## config.mk

```make
export PLATFORM = asap7
export DESIGN_NAME = uart_rx_fifo
export DESIGN_NICKNAME = d
export VERILOG_FILES = /design/src/rtl/uart_pkg.sv /design/src/rtl/uart_rx_capture.sv /design/src/rtl/uart_rx_fifo.sv
export SDC_FILE = /design/constraint.sdc
export NUM_CORES = 1
export LEC_CHECK = 0
export ABC_AREA = 1
export BUFFER_PORTS_ARGS = -buffer_cell BUFx2_ASAP7_75t_R
export CORE_ASPECT_RATIO = 1.25
export CORE_UTILIZATION = 25
export CORNER = BC
export DETAILED_ROUTE_END_ITERATION = 10
export SLEW_MARGIN = 20
export SYNTH_ARGS = -nofsm -noshare
export SYNTH_HDL_FRONTEND = slang
export SYNTH_SLANG_ARGS = --single-unit
```

## constraint.sdc

```tcl
# times in ps, capacitances in fF
create_clock -name clk -period 350 [get_ports clk]
set_clock_uncertainty 20 [all_clocks]
set_input_delay 35 -clock clk [delete_from_list [all_inputs] [get_ports clk]]
set_output_delay 35 -clock clk [all_outputs]
set_load 10 [all_outputs]
```

## src/rtl/uart_pkg.sv

```systemverilog
// Shared UART receive-path constants and the capture FSM state type.
package uart_pkg;

    localparam int UART_DATA_W    = 8;
    localparam int UART_RXF_DEPTH = 16;

    typedef enum logic {
        CAP_IDLE,
        CAP_ARMED
    } cap_state_t;

endpackage

```

## src/rtl/uart_rx_capture.sv

```systemverilog
// Turns the receiver's multi-cycle done level into a single push request per frame,
// carrying the byte sampled one cycle after the rising edge of done.
module uart_rx_capture
    import uart_pkg::*;
#(
    parameter int DATA_W = UART_DATA_W
) (
    input  logic              clk,
    input  logic              reset,
    input  logic              i_rx_done,
    input  logic [DATA_W-1:0] i_rx_data,
    output logic              push_req,
    output logic [DATA_W-1:0] push_data
);

    cap_state_t state, state_nxt;
    logic       done_d;

    // done_d resets high so a done level already asserted at reset release is not an edge
    always_ff @(posedge clk or negedge reset) begin
        if (!reset) begin
            state  <= CAP_IDLE;
            done_d <= 1'b1;
        end else begin
            state  <= state_nxt;
            done_d <= i_rx_done;
        end
    end

    always_comb begin
        state_nxt = state;
        push_req  = 1'b0;
        push_data = '0;
        case (state)
            CAP_IDLE: begin
                if (i_rx_done && !done_d) state_nxt = CAP_ARMED;
            end
            CAP_ARMED: begin
                push_req  = 1'b1;
                push_data = i_rx_data;
                state_nxt = CAP_IDLE;
            end
            default: state_nxt = CAP_IDLE;
        endcase
    end

endmodule

```

## src/rtl/uart_rx_fifo.sv

```systemverilog
// UART receive buffer: one push per received frame into a FWFT FIFO with level, full/empty
// and sticky overflow. Optional threshold interrupt when UART_RX_FIFO_IRQ_EN is defined.
module uart_rx_fifo
    import uart_pkg::*;
#(
    parameter int DATA_W = UART_DATA_W,
    parameter int DEPTH  = UART_RXF_DEPTH,
    parameter int ADDR_W = 4
) (
    input  logic              clk,
    input  logic              reset,
    input  logic              i_rx_done,
    input  logic [DATA_W-1:0] i_rx_data,
    input  logic              i_rd_en,
    input  logic              i_clr_ovf,
`ifdef UART_RX_FIFO_IRQ_EN
    input  logic [ADDR_W:0]   i_thresh,
    output logic              o_irq,
`endif
    output logic [DATA_W-1:0] o_rd_data,
    output logic              o_empty,
    output logic              o_full,
    output logic [ADDR_W:0]   o_level,
    output logic              o_overflow
);

    localparam logic [ADDR_W:0] DEPTH_L = DEPTH[ADDR_W:0];

    logic              push_req;
    logic [DATA_W-1:0] push_data;
    logic [DATA_W-1:0] mem [DEPTH];
    logic [ADDR_W:0]   wr_ptr, rd_ptr, wr_ptr_nxt, rd_ptr_nxt;
    logic              pop, wr_en, ovf_set, ovf_nxt;

    uart_rx_capture #(
        .DATA_W (DATA_W)
    ) u_capture (
        .clk       (clk),
        .reset     (reset),
        .i_rx_done (i_rx_done),
        .i_rx_data (i_rx_data),
        .push_req  (push_req),
        .push_data (push_data)
    );

    // A pop frees the slot the push needs, so full + push + pop is legal and does not overflow
    assign pop     = i_rd_en & ~o_empty;
    assign wr_en   = push_req & (~o_full | pop);
    assign ovf_set = push_req & o_full & ~pop;

    assign wr_ptr_nxt = wr_en ? wr_ptr + 1'b1 : wr_ptr;
    assign rd_ptr_nxt = pop   ? rd_ptr + 1'b1 : rd_ptr;
    assign ovf_nxt    = ovf_set | (o_overflow & ~i_clr_ovf);

    always_ff @(posedge clk or negedge reset) begin
        if (!reset) begin
            wr_ptr     <= '0;
            rd_ptr     <= '0;
            o_overflow <= 1'b0;
        end else begin
            wr_ptr     <= wr_ptr_nxt;
            rd_ptr     <= rd_ptr_nxt;
            o_overflow <= ovf_nxt;
        end
    end

    always_ff @(posedge clk) begin
        if (wr_en) mem[wr_ptr[ADDR_W-1:0]] <= push_data;
    end

    assign o_level   = wr_ptr - rd_ptr;
    assign o_empty   = (o_level == '0);
    assign o_full    = (o_level == DEPTH_L);
    assign o_rd_data = o_empty ? '0 : mem[rd_ptr[ADDR_W-1:0]];

`ifdef UART_RX_FIFO_IRQ_EN
    logic [ADDR_W:0] level_nxt;
    logic            irq_nxt;

    // Evaluated on next-cycle state so the interrupt moves in step with o_level/o_overflow
    assign level_nxt = wr_ptr_nxt - rd_ptr_nxt;
    assign irq_nxt   = ((i_thresh != '0) && (level_nxt >= i_thresh)) || ovf_nxt;

    always_ff @(posedge clk or negedge reset) begin
        if (!reset) o_irq <= 1'b0;
        else        o_irq <= irq_nxt;
    end
`endif

endmodule

```

## asap7_excerpts/config.mk

```make
# Some lines of asap7/config.mk
# The design's config.mk overrides what is set with ?=.
export DONT_USE_CELLS          = *x1p*_ASAP7* *xp*_ASAP7*
export DONT_USE_CELLS          += SDF* ICG*
export IO_PLACER_H             ?= M4
export IO_PLACER_V             ?= M5
export PLACE_DENSITY ?= 0.60
export MIN_ROUTING_LAYER       ?= M2
export MIN_CLK_ROUTING_LAYER   ?= M4
export MAX_ROUTING_LAYER       ?= M7
```

## asap7_excerpts/tech.lef

```lef
# Some lines of asap7/lef/asap7_tech_1x_201209.lef
LAYER M1
  TYPE ROUTING ;
  DIRECTION VERTICAL ;
  PITCH 0.036 ;
  WIDTH 0.018 ;
END M1
LAYER M2
  TYPE ROUTING ;
  DIRECTION HORIZONTAL ;
  WIDTH 0.018 ;
  PITCH 0.045 0.036 ;
END M2
LAYER M3
  TYPE ROUTING ;
  DIRECTION VERTICAL ;
  PITCH 0.036 ;
  WIDTH 0.018 ;
END M3
LAYER M4
  TYPE ROUTING ;
  DIRECTION HORIZONTAL ;
  PITCH 0.048 ;
  WIDTH 0.024 ;
END M4
LAYER M5
  TYPE ROUTING ;
  DIRECTION VERTICAL ;
  PITCH 0.048 ;
  WIDTH 0.024 ;
END M5
LAYER M6
  TYPE ROUTING ;
  DIRECTION HORIZONTAL ;
  PITCH 0.064 ;
  WIDTH 0.032 ;
END M6
LAYER M7
  TYPE ROUTING ;
  DIRECTION VERTICAL ;
  PITCH 0.064 ;
  WIDTH 0.032 ;
  TYPE ROUTING ;
  DIRECTION VERTICAL ;
END M7
# Some lines of asap7/lef/asap7sc7p5t_28_R_1x_220121a.lef
SITE asap7sc7p5t
  CLASS CORE ;
  SIZE 0.054 BY 0.270 ;
END asap7sc7p5t
```

## asap7_excerpts/setRC.tcl

```tcl
# Some lines of asap7/setRC.tcl
# kohm/um and fF/um, for estimates until the routed wires are extracted.
set_layer_rc -layer M2 -resistance 4.62311E-02 -capacitance 1.84542E-01
set_layer_rc -layer M3 -resistance 3.63251E-02 -capacitance 1.53955E-01
set_layer_rc -layer M4 -resistance 2.03083E-02 -capacitance 1.89434E-01
set_layer_rc -layer M5 -resistance 1.93005E-02 -capacitance 1.71593E-01
set_layer_rc -layer M6 -resistance 1.18619E-02 -capacitance 1.76146E-01
set_layer_rc -layer M7 -resistance 1.25311E-02 -capacitance 1.47030E-01
set_wire_rc -signal -resistance 3.23151E-02 -capacitance 1.73323E-01
set_wire_rc -clock -resistance 5.13971E-02 -capacitance 1.44549E-01
```

## asap7_excerpts/cells.lib

```liberty
/* Excerpt of the cell library that the flow read, with its values unchanged. Cells: for some kinds
   of gate, the type with the most instances after synthesis. Some cells of the worst setup path
   after synthesis are included. Delay tables are given for some arcs of that path, cut to the rows
   and columns near its slews and loads. Of an arc's conditions, only those that set its delay on
   the path are kept. Units and nominal conditions, the same in each file, are given once.
   Everything else is left out. */
/* asap7/lib/NLDM/asap7sc7p5t_INVBUF_RVT_FF_nldm_220122.lib.gz */
library (asap7sc7p5t_INVBUF_RVT_FF_nldm_211120) {
  delay_model : table_lookup;
  capacitive_load_unit (1,ff);
  leakage_power_unit : "1pW";
  time_unit : "1ps";
  voltage_unit : "1V";
  nom_temperature : 0;
  nom_voltage : 0.77;
  operating_conditions (PVT_0P77V_0C) {
    process : 1;
    temperature : 0;
    voltage : 0.77;
  }
  lu_table_template (delay_template_7x7_x1) {
    variable_1 : input_net_transition;
    variable_2 : total_output_net_capacitance;
  }
  cell (BUFx2_ASAP7_75t_R) {
    area : 0.0729;
    pin (Y) {
      direction : output;
      function : "A";
      max_capacitance : 92.16;
      timing () {
        related_pin : "A";
        timing_sense : positive_unate;
        timing_type : combinational;
        cell_fall (delay_template_7x7_x1) {
          index_1 ("5, 10, 20");
          index_2 ("5.76, 11.52, 23.04");
          values ( \
            "19.421, 26.363, 39.8217", \
            "21.0313, 27.9712, 41.4448", \
            "24.1683, 31.066, 44.5322" \
          );
        }
      }
    }
    pin (A) {
      direction : input;
      capacitance : 0.577042;
    }
  }
  cell (INVx1_ASAP7_75t_R) {
    area : 0.04374;
    leakage_power () {
      value : 32.6162;
    }
    pin (Y) {
      direction : output;
      function : "!A";
      max_capacitance : 46.08;
    }
    pin (A) {
      direction : input;
      capacitance : 0.683716;
    }
  }
  cell (INVx2_ASAP7_75t_R) {
    area : 0.05832;
    pin (Y) {
      direction : output;
      function : "!A";
      max_capacitance : 92.16;
      timing () {
        related_pin : "A";
        timing_sense : negative_unate;
        timing_type : combinational;
        cell_fall (delay_template_7x7_x1) {
          index_1 ("5, 10, 20, 40");
          index_2 ("2.88, 5.76");
          values ( \
            "6.20442, 9.5891", \
            "7.70026, 11.1566", \
            "9.84565, 14.151", \
            "12.6278, 18.3764" \
          );
        }
      }
    }
    pin (A) {
      direction : input;
      capacitance : 1.32045;
    }
  }
}
/* asap7/lib/NLDM/asap7sc7p5t_OA_RVT_FF_nldm_211120.lib.gz */
library (asap7sc7p5t_OA_RVT_FF_nldm_211120) {
  cell (OAI21x1_ASAP7_75t_R) {
    area : 0.11664;
    leakage_power () {
      value : 91.5746;
    }
    pin (Y) {
      direction : output;
      function : "(!A1 * !A2) + (!B)";
      max_capacitance : 46.08;
    }
    pin (A1) {
      direction : input;
      capacitance : 1.23921;
    }
    pin (A2) {
      direction : input;
      capacitance : 1.07892;
    }
    pin (B) {
      direction : input;
      capacitance : 1.37889;
    }
  }
}
/* asap7/lib/NLDM/asap7sc7p5t_SIMPLE_RVT_FF_nldm_211120.lib.gz */
library (asap7sc7p5t_SIMPLE_RVT_FF_nldm_250407) {
  lu_table_template (delay_template_7x7) {
    variable_1 : input_net_transition;
    variable_2 : total_output_net_capacitance;
  }
  cell (FAx1_ASAP7_75t_R) {
    area : 0.20412;
    pin (CON) {
      direction : output;
      function : "(!A * !B) + (!A * !CI) + (!B * !CI)";
      max_capacitance : 46.08;
      timing () {
        related_pin : "B";
        timing_sense : negative_unate;
        timing_type : combinational;
        when : "(!A * CI)";
        cell_rise (delay_template_7x7) {
          index_1 ("20, 40");
          index_2 ("0.72, 1.44, 2.88");
          values ( \
            "19.2649, 23.1567, 30.7468", \
            "24.4961, 29.095, 36.9912" \
          );
        }
      }
    }
    pin (SN) {
      direction : output;
      function : "(A * B * !CI) + (A * !B * CI) + (!A * B * CI) + (!A * !B * !CI)";
      max_capacitance : 46.08;
    }
    pin (A) {
      direction : input;
      capacitance : 2.04328;
    }
    pin (B) {
      direction : input;
      capacitance : 2.24198;
    }
    pin (CI) {
      direction : input;
      capacitance : 1.65129;
    }
  }
  cell (NAND2x1_ASAP7_75t_R) {
    area : 0.08748;
    cell_leakage_power : 73.0228;
    leakage_power () {
      value : 73.0228;
    }
    pin (Y) {
      direction : output;
      function : "(!A) + (!B)";
      max_capacitance : 46.08;
      timing () {
        related_pin : "B";
        timing_sense : negative_unate;
        timing_type : combinational;
        cell_rise (delay_template_7x7) {
          index_1 ("40, 80, 160");
          index_2 ("0.72, 1.44");
          values ( \
            "13.3297, 16.99", \
            "18.2496, 23.0692", \
            "25.8527, 32.0535" \
          );
        }
      }
    }
    pin (A) {
      direction : input;
      capacitance : 1.07898;
    }
    pin (B) {
      direction : input;
      capacitance : 1.08055;
    }
  }
  cell (NOR2x2_ASAP7_75t_R) {
    area : 0.1458;
    pin (Y) {
      direction : output;
      function : "(!A * !B)";
      max_capacitance : 92.16;
      timing () {
        related_pin : "A";
        timing_sense : negative_unate;
        timing_type : combinational;
        cell_rise (delay_template_7x7) {
          index_1 ("20, 40, 80");
          index_2 ("11.52, 23.04");
          values ( \
            "23.7155, 38.6001", \
            "28.2149, 43.3857", \
            "34.8936, 52.2971" \
          );
        }
      }
    }
    pin (A) {
      direction : input;
      capacitance : 2.10831;
    }
    pin (B) {
      direction : input;
      capacitance : 2.22658;
    }
  }
}
/* asap7/lib/NLDM/asap7sc7p5t_SEQ_RVT_FF_nldm_220123.lib */
library (asap7sc7p5t_SEQ_RVT_FF_nldm_220123) {
  cell (DFFHQNx1_ASAP7_75t_R) {
    area : 0.2916;
    leakage_power () {
      value : 150.698;
    }
    pin (QN) {
      direction : output;
      function : "IQN";
      max_capacitance : 46.08;
    }
    pin (CLK) {
      direction : input;
      capacitance : 0.52201;
    }
    pin (D) {
      direction : input;
      capacitance : 0.62135;
    }
    ff (IQN,IQNN) {
      clocked_on : "CLK";
      next_state : "!D";
    }
  }
}
```

Word level (Yosys, flattened, before mapping)
Memory sizes are Yosys's and may differ from the RTL's.
Index checks and enable logic that the tools add are counted.
{"block": "word_totals", "mem_count": 1, "regBits": 13, "word_cells": 32, "input_bits": 13, "mem_bits_rw": 128, "out_inout_bits": 16}
{"memory": "mem", "words": 16, "word_bits": 8, "rd": 1, "rd_ports_with_merged_regs": 0, "write_ports": 1, "line_no": "uart_rx_fifo.sv:31", "source": "logic [DATA_W-1:0] mem [DEPTH];"}
{"block": "op_classes", "bitwise_logic": 12, "mux": 7, "n_addsub": 3, "eq_ne": 1, "reduce_logical": 3}
{"op": "$mux W8", "count": 2}
{"op": "$add A5 B1 Y5 const B", "count": 2}
{"op": "$and A1 B1 Y1", "count": 5}
{"op": "$eq A5 B5 Y1 const B", "count": 1}
{"op": "$logic_not A5 Y1", "count": 1}
{"op": "$not A1 Y1", "count": 5}
{"op": "$sub A5 B5 Y5", "count": 1}
{"op": "$mux W1", "count": 4}
{"op": "$or A1 B1 Y1", "count": 2}
{"op": "$pmux W1 S2", "count": 1}
{"op": "$logic_and A1 B1 Y1", "count": 1}
{"op": "$logic_not A1 Y1", "count": 1}

Logic depth before layout (Yosys ltp)
{"block": "depth", "ltp_word": 8, "mapped_depth": 15}

By module
Synthesis repeated with hierarchy kept, for this count alone.
{"block": "hier_totals", "cells_unflattened": 1032, "area_unflattened_um2": 131.395}
{"mod": "uart_rx_fifo", "seq_area_each_um2": 41.495, "instances": 1, "cells_each": 1018, "area_each_um2": 129.616}
{"mod": "uart_rx_capture", "seq_area_each_um2": 0.758, "instances": 1, "cells_each": 14, "area_each_um2": 1.779}

Worst setup path after synthesis
No wires, ideal clock.
{"block": "synth_timing", "kind": "reg2reg", "startpoint": "reg rd_ptr[1]", "endpoint": "reg rd_ptr[2]", "required_ps": 315.3, "arrival_time_ps": 309.4, "n_path_buf": 2, "setup_slack_ps": 5.9, "stages_incl_launch_ff": 12, "synth_period_minus_slack_ps": 344.1, "cell_sequence": "DFFASRHQNx1 > BUFx3 > INVx2 > BUFx2 > FAx1 > OAI21x1 > AOI21x1 > XNOR2x2 > NOR2x2 > NOR2x1 > NAND2x1 > XOR2x2"}
{"block": "synth_between", "elab_chain_cells": 4, "elab_cells_between_ends": 5}
{"item": "from (decl)", "line_no": "uart_rx_fifo.sv:32", "source": "logic [ADDR_W:0] wr_ptr, rd_ptr, wr_ptr_nxt, rd_ptr_nxt;"}
{"item": "from (signal assigned)", "line_no": "uart_rx_fifo.sv:62", "source": "rd_ptr <= rd_ptr_nxt;"}
{"item": "$sub A5 B5 Y5", "line_no": "uart_rx_fifo.sv:71", "source": "assign o_level = wr_ptr - rd_ptr;"}
{"item": "named net o_level[4]", "line_no": "uart_rx_fifo.sv:23", "source": "output logic [ADDR_W:0] o_level,"}
{"item": "$logic_not A5 Y1", "line_no": "uart_rx_fifo.sv:72", "source": "assign o_empty = (o_level == '0);"}
{"item": "named net o_empty", "line_no": "uart_rx_fifo.sv:21", "source": "output logic o_empty,"}
{"item": "$not A1 Y1", "line_no": "uart_rx_fifo.sv:47", "source": "assign pop = i_rd_en & ~o_empty;"}
{"item": "$and A1 B1 Y1", "line_no": "uart_rx_fifo.sv:47"}
The timed path passes the listed nets, and every way through them passes these cells.
A chain may end at the register's enable or synchronous reset.

Worst setup path in the final report
{"block": "layout_timing", "startpoint": "reg rd_ptr[0]", "endpoint": "out o_rd_data[6]"}
{"block": "layout_between", "elab_chain_cells": 3, "elab_cells_between_ends": 4}
{"item": "$sub A5 B5 Y5", "line_no": "uart_rx_fifo.sv:71"}
{"item": "$logic_not A5 Y1", "line_no": "uart_rx_fifo.sv:72"}
{"item": "$mux W8 (*)", "line_no": "uart_rx_fifo.sv:74", "source": "assign o_rd_data = o_empty ? '0 : mem[rd_ptr[ADDR_W-1:0]];"}
{"item": "to (decl)", "line_no": "uart_rx_fifo.sv:20", "source": "output logic [DATA_W-1:0] o_rd_data,"}
Every way passes the cells marked *; elsewhere a longest branch is shown, timed or not.

Cells and area after synthesis, for the excerpt's cell types
{"cell": "INVx1", "count": 162, "area_um2": 7.086}
{"cell": "NAND2x1", "count": 141, "area_um2": 12.335}
{"cell": "OAI21x1", "count": 140, "area_um2": 16.330}
{"cell": "DFFHQNx1", "count": 128, "area_um2": 37.325}
{"cell": "BUFx2", "count": 55, "area_um2": 4.010}
{"cell": "INVx2", "count": 5, "area_um2": 0.292}
{"cell": "NOR2x2", "count": 3, "area_um2": 0.437}
{"cell": "FAx1", "count": 1, "area_um2": 0.204}
{"cell": "other types (25)", "count": 392, "area_um2": 55.652}
{"cell": "total", "count": 1027, "area_um2": 133.669}

Slew, load and delay along the worst setup path after synthesis
No wires, ideal clock.
{"block": "synth_launch", "kind": "reg2reg", "launch_clk_at_ps": 0.0}
{"cell": "DFFASRHQNx1", "arc": "CLK->QN", "edges": "rise->rise", "input_transition_ps": 0.0, "output_load_fF": 0.69, "arc_delay_ps": 35.3}
{"cell": "BUFx3", "arc": "A->Y", "edges": "rise->rise", "input_transition_ps": 13.3, "output_load_fF": 8.38, "arc_delay_ps": 21.0}
{"cell": "INVx2", "arc": "A->Y", "edges": "rise->fall", "input_transition_ps": 19.8, "output_load_fF": 4.61, "arc_delay_ps": 12.4}
{"cell": "BUFx2", "arc": "A->Y", "edges": "fall->fall", "input_transition_ps": 15.5, "output_load_fF": 7.95, "arc_delay_ps": 25.4}
{"cell": "FAx1", "arc": "B->CON", "edges": "fall->rise", "input_transition_ps": 22.6, "output_load_fF": 2.06, "arc_delay_ps": 27.2}
{"cell": "OAI21x1", "arc": "B->Y", "edges": "rise->fall", "input_transition_ps": 40.5, "output_load_fF": 3.01, "arc_delay_ps": 19.8}
{"cell": "AOI21x1", "arc": "A2->Y", "edges": "fall->rise", "input_transition_ps": 25.2, "output_load_fF": 1.93, "arc_delay_ps": 15.0}
{"cell": "XNOR2x2", "arc": "B->Y", "edges": "rise->fall", "input_transition_ps": 19.2, "output_load_fF": 13.15, "arc_delay_ps": 43.7}
{"cell": "NOR2x2", "arc": "A->Y", "edges": "fall->rise", "input_transition_ps": 36.7, "output_load_fF": 15.51, "arc_delay_ps": 32.7}
{"cell": "NOR2x1", "arc": "B->Y", "edges": "rise->fall", "input_transition_ps": 51.0, "output_load_fF": 7.83, "arc_delay_ps": 36.3}
{"cell": "NAND2x1", "arc": "B->Y", "edges": "fall->rise", "input_transition_ps": 47.7, "output_load_fF": 0.92, "arc_delay_ps": 15.3}
{"cell": "XOR2x2", "arc": "A->Y", "edges": "rise->rise", "input_transition_ps": 17.2, "output_load_fF": 0.62, "arc_delay_ps": 25.3}
{"block": "synth_path_end", "arrival_time_ps": 309.4, "required_ps": 315.3, "setup_slack_ps": 5.9}

==> results by stage <==
Floorplan:
- The region available for standard cell placement spans 529.1 um2.
- The floorplan step set the die height to approximately 28 um.
- The die extent in x is ~23 um.
- The initial core utilization is 25.26%.
- The die covers between 600 and 700 um2.
- The total I/O pin count is 29.
- The floorplan has 95 rows.

Timing:
- Headroom to the max-slew limit came out at 57.77%.
- The final hold violation count was 0.
- The max-slew violation total from the final report is 0.
- Of the available clock period, the critical path in the final layout requires 96.60%.
- The transition time at the pin with the least slew margin is 135.1 ps.
- Setup repair after global routing could not meet its margin everywhere.
- The smallest clock period supported by the final layout is computed as 338.1 ps.
- The maximum clock rate is 2958 MHz.
- Setup violations remaining at the end of the flow were counted as 0.

Worst setup path:
- Together, buffers and inverters on the worst path number 5.
- The kind of start point of the critical path is a flop.
- Grouping stages by cell kind, the critical path spends the most delay in buffers and inverters.
- The data arrival at the endpoint of the critical path is 283 ps.
- The number of cells on the worst reg-to-reg path is 13.
- The register-to-register path setup slack is 17 ps.
- The startpoint identified for the worst register-to-register timing path is rd_ptr[0].
- The type of the setup path with the least slack is reg -> out.
- In this design, the critical path's most frequently occurring cell is BUFx3.
- On the critical path, the stage with the largest delay is an instance of DFFASRHQNx1.
- The worst register-to-register path ends at mem[1][1].
- The worst setup path is captured at a primary output.
- Walking the worst path, the cells encountered are BUFx3 > NOR2x2 > FAx1 > OAI21x1 > BUFx3 > AOI21x1 > OAI21x1 > BUFx3 > NOR2x2 > BUFx4f > AOI21x1 > BUFx6f.
- Along the worst path, the maximum fanout reaches 5.
- The maximum single-stage delay on the critical path is between 40 and 50 ps.
- STA puts the critical path data required time at 295 ps.

Placement:
- During placement, the flow inserted port buffers numbering 28.
- The congestion estimate from routability-driven global placement came to 0.5581.
- Once detailed placement completed, the half-perimeter wirelength came to 2023 um.
- The count of placed standard cells including taps is 1191.

Finish:
- In the final layout, the share of cells above drive strength 1 is 20.49%.
- For this run, the share of the core covered by cells in the final layout is between 20 and 30%.
- At the end of the flow, the number of nets in the layout was ~1100.
- The number of filler cells placed in the layout is 2239.
- The finished layout holds 1244 standard cells, fillers aside.
- The area added between synthesis and finish is 9.883%.
- The number of inserted diodes is 0.

Hold path:
- The worst hold-check path type is in -> async.

Synth:
- The most common flop cell mapped by yosys is DFFHQNx1.
- Synthesis inferred around 140 register bits.
- Summing every instance area after synthesis gives between 100 and 150 um2.
- The number of instances in the synthesized netlist is just over 1000.
- The yosys synthesis warning count is 1.
- The sequential share of the synthesized area is 31.61%.
- The number of distinct standard cells referenced by the synthesized netlist is 33.
- The average cell area after synthesis is 0.1302 um2.
- The post-synthesis async set-or-reset flop share is 9.220%.

Clocking:
- The clock passes through at most 2 buffers.
- The sink count of the clock tree is 141.
- In this run the number of H-tree levels came out at 4.
- The post-CTS clock slew at the launch and capture registers of the worst setup and hold paths is 9 ps.
- The clock tree root driver cell is BUFx8.
- TritonCTS built the clock tree.
- The clock network latency to the later pin of the worst-skew pair is 58 ps.
- The number of buffers created by CTS is 17.

Run status:
- The run finished with clean final reports.

Pwr:
- In this run the power density over the cells is 24310 nW/um2.
- The design draws 3.570 mW.
- The leakage power total is 88.56 nW.
- The maximum resistive drop on vdd is ~0.012 V.

Route:
- The detail-routed net length per standard cell is between 2 and 2.5 um.
- Wires add up to 3018 um.
- The remaining number of nets flagged by the antenna check after routing is 0.
- The initial DRC count is 169.
- The count of TritonRoute iterations in the first routing pass is 4.
- For this run, design rule violations remaining after detail routing come to 0.
- The via count of the routed design is 8749.
- Dividing the detail-routed via count by the number of cells gives 7.033.

Global route:
- The wire length of the first global-routing pass is 4574 um.
- The number of global-route vias before repair came to 7961.
- The all-layer global routing usage is 5.930%.
- The remaining global-route overflow is 0.
- Entering global routing, the biggest net connects 76 pins.

Job:
- Max-cap violations in this run came to 0.
==> worst max-delay path by stage <==
stage          startpoint           end  cells past startpoint
2_1_floorplan   rd_ptr[1]     rd_ptr[2]                     11
3_3_place_gp    wr_ptr[1]     wr_ptr[0]                      8
3_5_place_dp    wr_ptr[1]     wr_ptr[0]                      8
4_1_cts         rd_ptr[0]  o_rd_data[7]                     11
5_1_grt         rd_ptr[0]     mem[1][4]                     13
6_report        rd_ptr[0]  o_rd_data[6]                     12
==> layout by cell type, fill, tap and decap left out, types with 10 or more instances in the layout <==
| master | Yosys | routed |
|---|---|---|
| AND2x2 | 27 | 27 |
| BUFx16f | 0 | 17 |
| NAND3x2 | 10 | 11 |
| BUFx6f | 3 | 13 |
| NAND3x1 | 118 | 117 |
| TIEHIx1 | 1 | 13 |
| NAND2x1 | 141 | 141 |
| AOI221x1 | 19 | 19 |
| AOI21x1 | 10 | 10 |
| DFFHQNx1 | 128 | 128 |
| OAI21x1 | 140 | 140 |
| DFFASRHQNx1 | 13 | 13 |
| NOR2x1 | 26 | 24 |
| AO221x1 | 12 | 12 |
| OA21x2 | 37 | 37 |
| AO21x1 | 46 | 46 |
| NAND2x2 | 10 | 10 |
| BUFx3 | 21 | 20 |
| INVx1 | 162 | 162 |
| BUFx2 | 55 | 36 |
==> per-layer routing <==
layer | GRT usage (%) | part of all wire, % | vias up | wire [um]
M4 | 1.127 | 5.9 | 36 | 177
M2 | 13.18 | 39 | 5040 | 1164
M3 | 12.82 | 54 | 342 | 1618
M6 | 0 | 0 | 0 | 0
M7 | 0 | 0 | - | 0
M5 | 1.492 | 1.9 | 0 | 57
M1 | - | - | 3331 | -
==> worst register-to-register path: stages (launching register included) <==
cell,delay [ps]
DFFASRHQNx1,45
BUFx3,17
NOR2x2,10
FAx1,24
OAI21x1,17
BUFx3,18
AOI21x1,10
OAI21x1,11
BUFx3,16
NOR2x2,8
AOI21x1,22
BUFx24,32
NAND3x1,70
NAND2x1,8
==> stage by stage <==
step	worst slack [ps]	area [um2]	TNS, ps	hold slack (ps)
global placement	21.77	136.9	0	17.27
CTS	3.169	145.5	0	0.7648
floorplan	5.936	134.2	0	-10.79
finish	11.91	146.9	0	5.173
detailed placement	23.90	136.9	0	17.13
global route	-6.222	146.9	-49.24	2.432
==> state kept, by name, indices dropped and copies added (netlist names) <==
| name | cells |
|---|---|
| mem | 128 |
| rd_ptr | 5 |
| wr_ptr | 5 |
| o_overflow | 1 |
| u_capture.done_d | 1 |
| u_capture.state | 1 |
==> area by class of cell <==
cell class / count / area [um2] / area share (%)
multi-input cells: 629 / 76.18 / 51.87
clock inverters: 3 / 0.1895 / 0.1290
flip-flops and latches: 141 / 42.25 / 28.77
clock buffers: 23 / 5.992 / 4.080
repair buffers: 76 / 8.558 / 5.827
tie cells: 13 / 0.5686 / 0.3871
inverters: 169 / 7.596 / 5.172
well taps: 190 / 5.540 / 3.772
==> cells in the mapped netlist (4+ instances only) <==
cell type    count  area (um2)
INVx1          162       7.086
INVx2            5      0.2916
DFFHQNx1       128       37.32
XNOR2x2          4      0.6415
AND2x2          27       2.362
AOI21x1         10       1.166
OAI21x1        140       16.33
BUFx3           21       1.837
BUFx12f          5       1.312
NOR2x1          26       2.274
BUFx2           55       4.010
DFFASRHQNx1     13       4.928
AO21x1          46       4.024
OA21x2          37       3.776
NAND3x1        118       18.92
AO22x1           8       1.050
XOR2x2           9       1.443
OA211x2          4      0.4666
AO221x1         12       1.750
AOI221x1        19       3.878
NAND2x1        141       12.33
NAND2x2         10       1.458
NAND3x2         10       2.916
==> cell families after synthesis <==
kind of cell,after synthesis,synth area share [%]
compound gates,279,24.57
xor+xnor,13,1.560
other cells,1,0.03272
buf+inv,256,11.55
simple gates,336,30.52
flops,141,31.61
fa+ha+maj,1,0.1527
==> timing repair <==
action | CTS | global route
gates cloned | 1 | 1
hold endpoints to repair | 16 | 0
pin swaps | 1 | 4
setup endpoints to repair | 8 | 73
hold buffers | 13 | 0
setup buffers | 9 | 3
resized for setup | 16 | 30
==> where the power goes <==
part           total [mW]  switching, mW  internal, mW
Sequential          0.921         0.0664         0.855
Clock               0.748          0.267         0.482
Combinational        1.90           1.23         0.671
Total                3.57           1.56          2.01
No activity file was read; power rests on OpenSTA's default activity.
